[src/rtl/display_pkg.sv]
// Display timing constants shared by the sync generator, DVI top and pixel sources.
package display_pkg;

    localparam int H_VISIBLE = 640;
    localparam int V_VISIBLE = 480;
    localparam int X_POS_W   = 10;
    localparam int Y_POS_W   = 10;
    localparam int COLOR_W   = 8;

endpackage : display_pkg

[src/rtl/pong_pkg.sv]
// Pong scene geometry, colour palette and the position-set type pushed by game logic.
package pong_pkg;

    import display_pkg::*;

    localparam int PADDLE_W     = 8;
    localparam int PADDLE_H     = 64;
    localparam int PADDLE_X_OFF = 16;
    localparam int BALL_SIZE    = 8;
    localparam int NET_W        = 4;

    // RGB triples packed as {red, green, blue}.
    localparam logic [3*COLOR_W-1:0] COLOR_FG   = {8'hFF, 8'hFF, 8'hFF};
    localparam logic [3*COLOR_W-1:0] COLOR_BG   = {8'h00, 8'h00, 8'h40};
    localparam logic [3*COLOR_W-1:0] COLOR_BALL = {8'hFF, 8'hFF, 8'h00};

    typedef struct packed {
        logic [Y_POS_W-1:0] paddle_l_y;
        logic [Y_POS_W-1:0] paddle_r_y;
        logic [X_POS_W-1:0] ball_x;
        logic [Y_POS_W-1:0] ball_y;
    } pong_pos_t;

    // Paddles vertically centred, ball in the middle of the visible area.
    localparam pong_pos_t POS_RESET = '{
        paddle_l_y: Y_POS_W'((V_VISIBLE - PADDLE_H) / 2),
        paddle_r_y: Y_POS_W'((V_VISIBLE - PADDLE_H) / 2),
        ball_x:     X_POS_W'((H_VISIBLE - BALL_SIZE) / 2),
        ball_y:     Y_POS_W'((V_VISIBLE - BALL_SIZE) / 2)
    };

endpackage : pong_pkg

[src/rtl/rect_hit.sv]
// Combinational point-in-rectangle test over half-open ranges [origin, origin+size).
// The end coordinate carries one extra bit so objects at the right/bottom edge clip
// instead of wrapping back to coordinate 0.
module rect_hit
    import display_pkg::*;
#(
    parameter int XW = X_POS_W,
    parameter int YW = Y_POS_W
) (
    input  logic [XW-1:0] px_i,
    input  logic [YW-1:0] py_i,
    input  logic [XW-1:0] ox_i,
    input  logic [YW-1:0] oy_i,
    input  logic [XW-1:0] w_i,
    input  logic [YW-1:0] h_i,
    output logic          inside_o
);

    logic [XW:0] x_end;
    logic [YW:0] y_end;

    assign x_end = {1'b0, ox_i} + {1'b0, w_i};
    assign y_end = {1'b0, oy_i} + {1'b0, h_i};

    assign inside_o = (px_i >= ox_i) && ({1'b0, px_i} < x_end) &&
                      (py_i >= oy_i) && ({1'b0, py_i} < y_end);

endmodule : rect_hit

[src/rtl/pong_renderer.sv]
// Pong scene pixel source: maps the raster coordinate to an RGB colour with one cycle
// of latency. Object positions arrive over a valid/ready port into a shadow set that
// is committed to the active set at the first pixel of vertical blanking.
// Optional build macro: PONG_RENDER_NET_EN draws a dashed centre net.
module pong_renderer
    import display_pkg::*;
    import pong_pkg::*;
(
    input  logic               clk_i,
    input  logic               rst_ni,
    input  logic [X_POS_W-1:0] x_i,
    input  logic [Y_POS_W-1:0] y_i,
    input  logic               upd_valid_i,
    output logic               upd_ready_o,
    input  logic [Y_POS_W-1:0] paddle_l_y_i,
    input  logic [Y_POS_W-1:0] paddle_r_y_i,
    input  logic [X_POS_W-1:0] ball_x_i,
    input  logic [Y_POS_W-1:0] ball_y_i,
    output logic [COLOR_W-1:0] red_o,
    output logic [COLOR_W-1:0] green_o,
    output logic [COLOR_W-1:0] blue_o,
    output logic               frame_tick_o
);

    localparam logic [X_POS_W-1:0] H_VIS    = X_POS_W'(H_VISIBLE);
    localparam logic [Y_POS_W-1:0] V_VIS    = Y_POS_W'(V_VISIBLE);
    localparam logic [X_POS_W-1:0] PL_X     = X_POS_W'(PADDLE_X_OFF);
    localparam logic [X_POS_W-1:0] PR_X     = X_POS_W'(H_VISIBLE - PADDLE_X_OFF - PADDLE_W);
    localparam logic [X_POS_W-1:0] PAD_W    = X_POS_W'(PADDLE_W);
    localparam logic [Y_POS_W-1:0] PAD_H    = Y_POS_W'(PADDLE_H);
    localparam logic [X_POS_W-1:0] BALL_W_X = X_POS_W'(BALL_SIZE);
    localparam logic [Y_POS_W-1:0] BALL_H_Y = Y_POS_W'(BALL_SIZE);

    pong_pos_t              active_q, active_d;
    pong_pos_t              shadow_q, shadow_d;
    logic                   pending_q, pending_d;
    logic                   ready_q, ready_d;
    logic                   tick_q, tick_d;
    logic [3*COLOR_W-1:0]   rgb_q, rgb_d;

    logic transfer, commit, visible;
    logic hit_pl, hit_pr, hit_ball, hit_net;

    assign transfer = upd_valid_i && ready_q;
    assign commit   = (x_i == '0) && (y_i == V_VIS);
    assign visible  = (x_i < H_VIS) && (y_i < V_VIS);

    rect_hit u_hit_pl (
        .px_i(x_i), .py_i(y_i), .ox_i(PL_X), .oy_i(active_q.paddle_l_y),
        .w_i(PAD_W), .h_i(PAD_H), .inside_o(hit_pl)
    );

    rect_hit u_hit_pr (
        .px_i(x_i), .py_i(y_i), .ox_i(PR_X), .oy_i(active_q.paddle_r_y),
        .w_i(PAD_W), .h_i(PAD_H), .inside_o(hit_pr)
    );

    rect_hit u_hit_ball (
        .px_i(x_i), .py_i(y_i), .ox_i(active_q.ball_x), .oy_i(active_q.ball_y),
        .w_i(BALL_W_X), .h_i(BALL_H_Y), .inside_o(hit_ball)
    );

`ifdef PONG_RENDER_NET_EN
    localparam logic [X_POS_W-1:0] NET_X0 = X_POS_W'(H_VISIBLE / 2 - NET_W / 2);
    localparam logic [X_POS_W-1:0] NET_X1 = X_POS_W'(H_VISIBLE / 2 + NET_W / 2);
    // 16-line dash / 16-line gap.
    assign hit_net = (x_i >= NET_X0) && (x_i < NET_X1) && !y_i[4];
`else
    assign hit_net = 1'b0;
`endif

    // Next-state for the handshake, double-buffered position sets and pixel colour.
    always_comb begin
        // NOTE: every target gets a default first so no path leaves it unassigned (no latch).
        active_d  = active_q;
        shadow_d  = shadow_q;
        pending_d = pending_q;
        tick_d    = commit;
        rgb_d     = COLOR_BG;

        // Ready is low while pending, so a transfer and a commit never share a cycle.
        if (transfer) begin
            shadow_d = '{paddle_l_y: paddle_l_y_i, paddle_r_y: paddle_r_y_i,
                         ball_x: ball_x_i, ball_y: ball_y_i};
            pending_d = 1'b1;
        end else if (commit && pending_q) begin
            active_d  = shadow_q;
            pending_d = 1'b0;
        end

        ready_d = !pending_d;

        if (visible) begin
            if (hit_ball) begin
                rgb_d = COLOR_BALL;
            end else if (hit_pl || hit_pr || hit_net) begin
                rgb_d = COLOR_FG;
            end
        end
    end

    // State and output registers; reset discards any pending update.
    always_ff @(posedge clk_i or negedge rst_ni) begin
        if (!rst_ni) begin
            // NOTE: the position registers are reset too, so the first frame shows a defined scene.
            active_q  <= POS_RESET;
            shadow_q  <= POS_RESET;
            pending_q <= 1'b0;
            ready_q   <= 1'b1;
            tick_q    <= 1'b0;
            rgb_q     <= '0;
        end else begin
            // NOTE: non-blocking assignments so all flops update from pre-edge values.
            active_q  <= active_d;
            shadow_q  <= shadow_d;
            pending_q <= pending_d;
            ready_q   <= ready_d;
            tick_q    <= tick_d;
            rgb_q     <= rgb_d;
        end
    end

    assign upd_ready_o  = ready_q;
    assign frame_tick_o = tick_q;
    assign red_o        = rgb_q[3*COLOR_W-1:2*COLOR_W];
    assign green_o      = rgb_q[2*COLOR_W-1:COLOR_W];
    assign blue_o       = rgb_q[COLOR_W-1:0];

endmodule : pong_renderer

[config.mk]
export PLATFORM = ihp-sg13g2
export DESIGN_NAME = pong_renderer
export DESIGN_NICKNAME = d
export VERILOG_FILES = /design/src/rtl/display_pkg.sv /design/src/rtl/pong_pkg.sv /design/src/rtl/rect_hit.sv /design/src/rtl/pong_renderer.sv
export SDC_FILE = /design/constraint.sdc
export NUM_CORES = 1
export LEC_CHECK = 0
export ABC_AREA = 1
export BUFFER_PORTS_ARGS = -buffer_cell sg13g2_buf_2
export CORE_MARGIN = 20
export CORE_UTILIZATION = 25
export CTS_CLUSTER_DIAMETER = 40
export CTS_CLUSTER_SIZE = 4
export DETAILED_ROUTE_END_ITERATION = 6
export PLACE_DENSITY = 0.43
export SYNTH_ARGS = -nofsm -noshare
export SYNTH_HDL_FRONTEND = slang
export SYNTH_SLANG_ARGS = --single-unit
[constraint.sdc]
create_clock -name clk_i -period 1.4 [get_ports clk_i]
set_input_delay 0.14 -clock clk_i [delete_from_list [all_inputs] [get_ports clk_i]]
set_output_delay 0.14 -clock clk_i [all_outputs]
set_load 0.01 [all_outputs]
==> flow_summary.json, run 1 <==
{
  "wl_metal2_um": 9842,
  "holdWs_ns": 0.03051,
  "drv_cap": 0,
  "synth.yosys.seq_area_share_pct": 48.96,
  "ys_ff_latch": 86,
  "grt-ovfl-total": 0,
  "drc": 0,
  "io_buffers": 88,
  "synth_fp_nets": 651,
  "syn-instance-count": 588,
  "antenna_found_initial": 0,
  "cpLargestDelayFamily": "simple AND/OR/NAND/NOR gates",
  "min-delay-path-class": "in2reg",
  "rows": 48,
  "p_leak_nw": 1478,
  "syn-mean-instance-area_um2": 14.64,
  "p_per_area_nw_per_um2": 550.1,
  "root_buffer": "buf_8",
  "arrival_ns": 1.50,
  "path_max_fanout": 5,
  "status": "finished, violations left",
  "cts_buffers": 17,
  "fin_util_pct": 32.57,
  "initial_core_util_pct": 25.60,
  "synth.cell_area_um2": 8606,
  "core_region_area_um2": 33620,
  "fillers": 2241,
  "drv_fanout": 1,
  "grt_pass1_vias": 4425,
  "fin_tns_setup_ns": 0,
  "totalPowerFinal_mw": 6.023,
  "htreeDepth": 4,
  "crit_required_ns": 1.58,
  "max_stage_delay_ns": 0.20,
  "die_height_um": 225.5,
  "crit_path_top_delay_cell": "dfrbpq_2",
  "vias_per_cell": 5.658,
  "dp_hpwl_um": 16300,
  "period_needed_ns": 1.322,
  "synth_ff_type": "dfrbpq_1",
  "vias": 4328,
  "layout-drive-gt1-share_pct": 19.35,
  "nNetsFinal": 820,
  "fmax_mhz": 756.6,
  "cts_tree": "done",
  "taps": 0,
  "drtPass1Iterations": 4,
  "dieArea_um2": 50870,
  "ioPinCount": 89,
  "max_slew_margin_pct": 90.05,
  "endpoint_kind": "flop",
  "skew_ns": 0.02453,
  "metal3_wirelength_um": 9281,
  "cts.clk_slew.worst_paths_ns": 0.03,
  "hold_viol_final": 0,
  "period_share_pct": 94.41,
  "synth_cell_types": 31,
  "criticalPathCategory": "reg2reg",
  "ant_nets": 0,
  "wl_um": 19810,
  "grt_max_degree": 17,
  "cts_sinks": 86,
  "violations": "fanout limit",
  "gp_congestion": 0.5292,
  "ys.warnings.count": 1,
  "grt_pass1_wl_um": 30260,
  "path_cells": "inv_4 > nand2_2 > nor3_2 > nand3_1 > buf_1 > a21o_1 > nand2_2 > nand2_2 > nor2b_2 > nand3_1 > nand2_2",
  "worst_pin_slew_ns": 0.2495,
  "crit_top_cell": "nand2_2",
  "insertion_delay_ns": 0.31,
  "diodes": 0,
  "setup_viol": 0,
  "maxSlewViolCount": 0,
  "wl_per_cell_um": 25.89,
  "crit_buf_inv": 2,
  "ir_drop_v": 0.005779,
  "route.metal4.wl_um": 678,
  "clockBufferDepth": 2,
  "areaGrowthSynthToFinish_pct": 27.22,
  "first_iter_violations": 142,
  "die_x_um": 225.5,
  "rsz0062_at_grt": "yes",
  "startpoint_type": "flop",
  "track_usage_pct": 5.284
}
-- synth_stat cells (all sizes together), types with 2 or more instances --
cell	number	area [µm²]
a21o	3	38.10
a21oi	46	417.3
a221oi	4	58.06
a22oi	16	173.6
buf	42	391.9
dfrbpq	86	4213
inv	73	419.1
mux2	24	435.5
nand2	127	943.5
nand2b	12	108.9
nand3	19	172.4
nand4	6	65.32
nor2	62	460.9
nor2b	7	67.13
nor3	4	43.55
nor4	4	65.32
o21ai	43	390.1
xnor2	6	87.09
xor2	2	29.03
-- flip-flops by register name, indices dropped and copies added, names as in the netlist --
| signal | count |
|---|---|
| pending_q | 1 |
| shadow_q | 40 |
| frame_tick_o | 1 |
| active_q | 40 |
| rgb_q | 3 |
| upd_ready_o | 1 |
-- worst paths after layout --
check / start / end / slack [ns] / depth (start not counted)
max: active_q[3] / rgb_q[22] / 0.08 / 11
min: ball_x_i[6] / shadow_q[16] / 0.03 / 3
max reg2reg: active_q[3] / rgb_q[22] / 0.08 / 11
min reg2reg: shadow_q[12] / shadow_q[12] / 0.29 / 2
max in group asynchronous: rst_ni / shadow_q[29] / 0.47 / 4
min in group asynchronous: rst_ni / shadow_q[23] / 0.40 / 2
-- cell usage in the layout (no fill, tap or decap), types with 2 or more instances in the layout --
master / netlist / layout
nand2_1: 121 / 118
inv_2: 3 / 3
inv_4: 3 / 3
buf_4: 7 / 5
buf_2: 2 / 98
xnor2_1: 6 / 6
nor2_1: 59 / 58
nand3_1: 19 / 19
nand4_1: 6 / 6
nor3_1: 3 / 3
a21oi_1: 46 / 46
nand2_2: 6 / 9
nor4_2: 2 / 3
nand2b_1: 12 / 12
o21ai_1: 43 / 43
mux2_1: 24 / 24
dlygate4sd3_1: 0 / 32
a22oi_1: 16 / 16
dfrbpq_1: 86 / 82
nor2_2: 3 / 4
inv_1: 67 / 77
a21o_1: 3 / 3
a221oi_1: 4 / 4
dfrbpq_2: 0 / 4
buf_1: 31 / 57
buf_16: 0 / 16
xor2_1: 2 / 2
nor2b_1: 6 / 6
-- area by class of cell --
| type | instances | area [µm²] | area share, % |
|---|---|---|---|
| sequential | 86 | 4220 | 38.55 |
| timing repair buffer | 192 | 1898 | 17.34 |
| clock buffer | 17 | 749.3 | 6.845 |
| clock inverter | 10 | 54.43 | 0.4972 |
| multi-input combinational | 387 | 3607 | 32.95 |
| inverter | 73 | 419.1 | 3.828 |
-- kinds of logic after synthesis --
logic type,count (synthesis),share of synthesized area [%]
compound gates,112,12.52
simple gates,243,22.69
flops,86,48.96
mux,24,5.060
xor+xnor,8,1.349
buf+inv,115,9.425
-- routing by layer --
| metal | global-route usage, % | share of wire [%] | up-vias |
|---|---|---|---|
| Metal2 | 12.78 | 50 | 1900 |
| Metal1 | - | - | 2315 |
| Metal4 | 0.05164 | 3.4 | 4 |
| Metal5 | 0 | 0.025 | - |
| Metal3 | 8.734 | 47 | 109 |
-- where the power goes --
part           switching, mW  total (mW)  internal, mW
Sequential          0.000342        3.21          3.20
Combinational          0.152       0.293         0.141
Clock                  0.790        2.52          1.73
-- repair_timing --
item / CTS / global route
endpoints found under the hold margin: 21 / 11
setup endpoints to repair: 0 / 3
setup buffers: 0 / 8
resized for setup: 0 / 9
hold buffers: 21 / 11
-- worst min-delay path, stage by stage --
cell	delay (ns)
buf_2	0.06
nor2_1	0.04
a21oi_1	0.04
-- metrics by stage --
step / cells / instance area (µm²) / setup WS [ns]
after global routing: 765 / 10950 / -0.02006
after global placement: 698 / 9531 / 0.08742
after CTS: 746 / 10680 / 0.07265
after detailed placement: 698 / 9531 / 0.06935
final: 765 / 10950 / 0.07821
after floorplan: 588 / 8606 / 0.2474
Power figures use the tool's default switching activity.
==> run 2: changes to the inputs <==
- ABC_AREA: 1 -> default
- GPL_TIMING_DRIVEN: default -> 0
- PLACE_DENSITY: 0.43 -> 0.41
- SYNTH_HIERARCHICAL: default -> 1
==> run 2 against run 1 <==
  * The flow finishes with violations (fanout limit, setup timing)
  * Fmax shrank 26%
  * Utilization is 2.8 points higher
  * Sequential power rose by 6%
  * Design area grew 80%
==> flow_summary.json, run 2 <==
{
  "min-delay-start": "paddle_r_y_i[1]",
  "place_inst": 1532,
  "metal3_wirelength_um": 15040,
  "p_leak_nw": 2327,
  "grt-ovfl-total": 0,
  "initial_core_util_pct": 25.55,
  "skew_ns": 0.02359,
  "yosys-top-cells-area": "dfrbpq_1 29%, mux2_1 8.5%, o21ai_1 6.2%",
  "io_buffers": 88,
  "hold_viol_final": 0,
  "fin_util_pct": 35.34,
  "grt_max_degree": 17,
  "layout-drive-gt1-share_pct": 11.96,
  "ys_ff_latch": 86,
  "htreeDepth": 4,
  "endpoint_kind": "flop",
  "wl_metal2_um": 19480,
  "intPower_mw": 5.704,
  "drtPass1Iterations": 4,
  "fin_cells": 1639,
  "cts_sinks": 86,
  "combPwrFrac_pct": 17.1,
  "vias": 8059,
  "startpoint_type": "flop",
  "p_sw_mw": 1.572,
  "reg2reg_from": "active_q[36]",
  "clockBufferDepth": 2,
  "route.metal4.wl_um": 670,
  "grt_pass1_vias": 8038,
  "cpLargestDelayFamily": "simple AND/OR/NAND/NOR gates",
  "crit_path_top_delay_cell": "dfrbpq_2",
  "crit_required_ns": 1.59,
  "ioPinCount": 89,
  "drc": 0,
  "taps": 0,
  "rsz0062_at_grt": "yes",
  "vias_per_cell": 4.917,
  "drv_cap": 0,
  "synth_commonest_cells": "104 x nand2_1, 98 x o21ai_1, 94 x inv_1, 86 x dfrbpq_1, 79 x a21oi_1",
  "period_share_pct": 127.0,
  "synth_top_area_cell": "dfrbpq_1",
  "die_x_um": 279.1,
  "antenna_found_initial": 0,
  "wl_per_cell_um": 21.47,
  "criticalPathCategory": "reg2reg",
  "ys.warnings.count": 6,
  "fmax_mhz": 562.4,
  "startpoint": "active_q[36]",
  "max_stage_delay_ns": 0.19,
  "max_slew_margin_pct": 89.02,
  "synth_cell_types": 35,
  "drv_fanout": 1,
  "top_regs": "active_q (40), shadow_q (40), rgb_q (3)",
  "final_common_cell": "tielo",
  "syn-instance-count": 1072,
  "ir_drop_v": 0.03008,
  "grt_pass1_wl_um": 53340,
  "diodes": 0,
  "synth.cell_area_um2": 14290,
  "cts_buffers": 17,
  "rows": 62,
  "cts_tree": "done",
  "areaGrowthSynthToFinish_pct": 38.29,
  "yosysTopAreaCellShare_pct": 29.49,
  "holdWs_ns": 0.03153,
  "wl_um": 35190,
  "path_cells": "inv_4 > nand2_2 > and2_1 > and2_1 > o21ai_1 > a221oi_1 > buf_2 > buf_1 > buf_1 > nand2_1 > a21oi_2 > nor4_2 > nand3_1 > nor4_2 > nor2_2 > nor3_1",
  "status": "finished, violations left",
  "period_needed_ns": 1.778,
  "dieArea_um2": 77870,
  "worst_pin_slew_ns": 0.2752,
  "ant_nets": 0,
  "first_iter_violations": 292,
  "nNetsFinal": 1689,
  "syn-mean-instance-area_um2": 13.33,
  "p_sw_share_pct": 21.59,
  "gp_congestion": 0.4917,
  "core_region_area_um2": 55910,
  "yosysMostFrequentCell": "nand2_1",
  "p_per_area_nw_per_um2": 368.4,
  "arrival_ns": 1.97,
  "min-delay-path-class": "in2reg",
  "synth_ff_type": "dfrbpq_1",
  "crit_buf_inv": 4,
  "violations": "fanout limit, setup timing",
  "path_max_fanout": 5,
  "cts.clk_slew.worst_paths_ns": 0.03,
  "insertion_delay_ns": 0.32,
  "track_usage_pct": 5.945,
  "pwr-share-clk_pct": 36.1,
  "mostFrequentLayoutCells": "283 x tielo, 112 x buf_1, 101 x nand2_1",
  "pwr-share-seq_pct": 46.8,
  "root_buffer": "buf_8",
  "setup_viol": 3,
  "dp_hpwl_um": 28430,
  "maxSlewViolCount": 0,
  "die_height_um": 279.1,
  "synth.yosys.seq_area_share_pct": 29.49,
  "finalWorstSetupSlack_ns": -0.3782
}
run 2: changes by cell type after synthesis, moves of 19 or more:
cell	previous run	this run
nand2b_1	12	37
nand3_1	19	45
o21ai_1	43	98
mux2_1	24	67
a21oi_1	46	79
nor4_1	2	21
xor2_1	2	27
xnor2_1	6	51
or2_1	0	31
nor3_1	3	29
a221oi_1	4	39
inv_1	67	94
and2_1	0	25
run 2: cell families (layout without fill, tap and decap cells):
| logic type | Yosys count | after routing | share of synthesized area (%) |
|---|---|---|---|
| AND/OR/NAND/NOR | 448 | 448 | 28.45 |
| AO/OA/AOI/OAI | 261 | 261 | 18.93 |
| multiplexers | 67 | 67 | 8.510 |
| buffers and inverters | 130 | 376 | 6.592 |
| XOR/XNOR | 78 | 78 | 7.925 |
| flip-flops | 86 | 86 | 29.49 |
| other | 2 | 323 | 0.1016 |
run 2: worst register-to-register path, delay by kind of cell, from the launching register on:
kind	cells	stage delay (ns)
compound gates	3	0.19
flops	1	0.19
simple gates	9	0.95
buf+inv	4	0.31
run 2: what timing repair did:
| action | 4_1_cts | 5_1_grt |
|---|---|---|
| setup buffers | 28 | 19 |
| gates resized for setup | 36 | 19 |
| hold buffers | 26 | 5 |
| setup endpoints to repair | 47 | 59 |
| hold endpoints to repair | 26 | 5 |
| pin swaps | 43 | 26 |
run 2: routing by layer:
layer	vias to the layer above	part of all wire [%]	track usage, %
Metal1	4626	-	-
Metal2	3335	55	14.64
Metal3	96	43	9.498
Metal4	2	1.9	0.1771
Metal5	-	0.0028	0
run 2: final timing paths:
path | to | slack (ns) | cells after the start
setup / recovery | rgb_q[7] | -0.38 | 16
hold / removal | shadow_q[21] | 0.03 | 2
setup reg to reg | rgb_q[7] | -0.38 | 16
hold reg to reg | shadow_q[13] | 0.28 | 2
max in group asynchronous | active_q[27] | 0.38 | 5
min in group asynchronous | active_q[37] | 0.26 | 2
run 2: per-stage QoR:
step                      setup TNS, ns  cell area (µm²)  setup WS [ns]  power [mW]
after CTS                        -1.147            19440        -0.3971       7.284
after global placement           -15.88            17460        -0.6671       4.498
after global routing             -1.545            19760        -0.5226       7.621
after detailed placement         -19.83            17830        -0.7992       4.533
after floorplan                 -0.6141            16670        -0.2378       4.175
final                            -1.106            19760        -0.3782       7.278
run 2: final cells by class:
| class | instances | area (µm²) |
|---|---|---|
| multi-input cells | 854 | 9284 |
| flip-flops and latches | 86 | 4246 |
| tie cells | 323 | 2344 |
| clock inverters | 10 | 54.43 |
| repair buffers | 216 | 2085 |
| fillers | 3797 | 36150 |
| plain buffers | 34 | 420.9 |
| inverters | 94 | 537.1 |
| clock buffers | 22 | 785.6 |
run 2: power by group through the flow:
| stage | Sequential [mW] | Clock, mW | Combinational, mW |
|---|---|---|---|
| after floorplan | 3.43 | 0 | 0.746 |
| after CTS | 3.40 | 2.70 | 1.18 |
| after global placement | 3.44 | 0 | 1.05 |
| final | 3.40 | 2.63 | 1.24 |
| after detailed placement | 3.43 | 0 | 1.10 |
| after global routing | 3.41 | 2.80 | 1.41 |
==> run 3: changes to the inputs <==
- CORE_MARGIN: 20 -> default
==> run 3 against run 2 <==
  * Cell count decreased by 0.98%
  * First-iteration DRC count decreased by 6.8%
  * Utilization decreased by 0.22 points
  * Die area decreased by 3.6%
  * The run still ends with fanout limit, setup timing unresolved
  * Fmax decreased by 2.2%
==> flow_summary.json, run 3 (synthesis results as in run 2) <==
{
  "p_sw_mw": 1.573,
  "p_leak_nw": 2335,
  "regArea_um2": 4248,
  "io_buffers": 88,
  "startpoint": "active_q[2]",
  "ff2ff_path_depth": 14,
  "fillers": 3760,
  "track_usage_pct": 6.092,
  "areaGrowthSynthToFinish_pct": 37.44,
  "combPwrFrac_pct": 17.0,
  "drv_fanout": 1,
  "min-delay-path-class": "in2reg",
  "grt_pass1_vias": 8190,
  "wl_per_cell_um": 21.41,
  "gp_congestion": 0.4938,
  "ir_drop_v": 0.01185,
  "grt-ovfl-total": 0,
  "maxSlewViolCount": 0,
  "grt_pass1_wl_um": 53420,
  "die_height_um": 274.1,
  "vias": 7959,
  "reg2reg_from": "active_q[2]",
  "multi_input_area_um2": 9277,
  "holdWs_ns": 0.03273,
  "cts_buffers": 17,
  "rows": 62,
  "period_needed_ns": 1.819,
  "taps": 0,
  "intPower_mw": 5.698,
  "mostFrequentLayoutCells": "283 x tielo, 104 x buf_2, 101 x nand2_1",
  "ioPinCount": 89,
  "p_sw_share_pct": 21.63,
  "startpoint_type": "flop",
  "initial_core_util_pct": 25.55,
  "fmax_mhz": 549.8,
  "fin_cells": 1623,
  "ant_nets": 0,
  "cts_sinks": 86,
  "criticalPathCategory": "reg2reg",
  "nNetsFinal": 1673,
  "pwr-share-clk_pct": 36.2,
  "min_path_cells": 2,
  "dp_hpwl_um": 28200,
  "violations": "fanout limit, setup timing",
  "finalWorstSetupSlack_ns": -0.4189,
  "drv_cap": 0,
  "diodes": 0,
  "totalPowerFinal_mw": 7.274,
  "r2r-end": "rgb_q[6]",
  "drc": 0,
  "period_share_pct": 129.9,
  "endpoint_kind": "flop",
  "max_slew_margin_pct": 88.31,
  "rsz0062_at_grt": "yes",
  "pwr-share-seq_pct": 46.8,
  "core_region_area_um2": 55910,
  "cts_tree": "done",
  "wl_um": 34760,
  "placed_cell_area_um2": 17840,
  "setup_viol": 3,
  "place_inst": 1533,
  "path_max_fanout": 4,
  "insertion_delay_ns": 0.31,
  "final_area_um2": 19640,
  "holdPathEnd": "shadow_q[29]",
  "worst_pin_slew_ns": 0.2931,
  "top_regs": "active_q (40), shadow_q (40), rgb_q (3)",
  "drtPass1Iterations": 4,
  "htreeDepth": 4,
  "crit_required_ns": 1.58,
  "grt_max_degree": 17,
  "cts.clk_slew.worst_paths_ns": 0.03,
  "dieArea_um2": 75110,
  "antenna_found_initial": 0,
  "status": "finished, violations left",
  "arrival_ns": 2.00,
  "hold_viol_final": 0,
  "root_buffer": "buf_8",
  "min-delay-start": "paddle_r_y_i[9]",
  "first_iter_violations": 272,
  "skew_ns": 0.02090,
  "clockBufferDepth": 2,
  "p_per_area_nw_per_um2": 370.4,
  "reg2reg_slack_ns": -0.42,
  "die_x_um": 274.1,
  "vias_per_cell": 4.904,
  "layout-drive-gt1-share_pct": 12.38,
  "final_common_cell": "tielo"
}
-- run 3: changes by cell type in the layout (fill, tap and decap cells not counted), sizes merged --
cell and change:
dlygate4sd3 -2, buf -14
-- run 3: final cells by class --
type	count	area share, %
sequential	86	21.63
inverter	94	2.744
timing repair buffer	200	10.02
clock inverter	10	0.2772
clock buffer	22	4.001
tie	323	11.94
buffer	34	2.144
multi-input combinational	854	47.25
-- run 3: layer usage --
metal,up-vias,GRT usage (%),wire length [µm]
Metal1,4591,-,-
Metal2,3321,14.51,19200
Metal3,47,10.06,15140
Metal4,0,0.2551,417
Metal5,-,0,0
-- run 3: worst max path at each step --
stage | end | slack [ns]
6_report | rgb_q[6] | -0.42
4_1_cts | rgb_q[6] | -0.36
2_1_floorplan | rgb_q[6] | -0.24
3_5_place_dp | rgb_q[6] | -0.80
3_3_place_gp | rgb_q[6] | -0.66
5_1_grt | rgb_q[6] | -0.55
-- run 3: worst max-delay path: stages (launching register included) --
cell      delay [ns]
dfrbpq_2        0.18
inv_2           0.03
xor2_1          0.10
xnor2_1         0.11
buf_1           0.09
o21ai_1         0.04
o21ai_1         0.08
buf_1           0.08
a21oi_1         0.18
nor4_1          0.10
nor4_2          0.16
a21oi_2         0.12
nor4_2          0.18
inv_1           0.08
or2_1           0.15
-- run 3: through the flow --
stage	worst slack, ns	setup TNS, ns	utilization, %
global route	-0.5474	-1.592	35.12
global placement	-0.6625	-15.46	31.24
finish	-0.4189	-1.167	35.12
detailed placement	-0.7974	-21.45	31.91
floorplan	-0.2378	-0.6141	-
CTS	-0.3650	-1.056	34.83
-- run 3: power by group through the flow --
stage,Clock (mW),Combinational [mW],Sequential [mW]
3_5_place_dp,0,1.10,3.43
5_1_grt,2.81,1.40,3.41
2_1_floorplan,0,0.746,3.43
4_1_cts,2.70,1.19,3.40
6_report,2.63,1.23,3.40
3_3_place_gp,0,1.05,3.44
-- run 3: timing repair --
item                                   CTS  global route
hold buffers                            29             0
pin swaps                               33            34
setup buffers                           26             7
setup endpoints to repair               57            48
endpoints found under the hold margin   29             0
gates resized for setup                 35            25
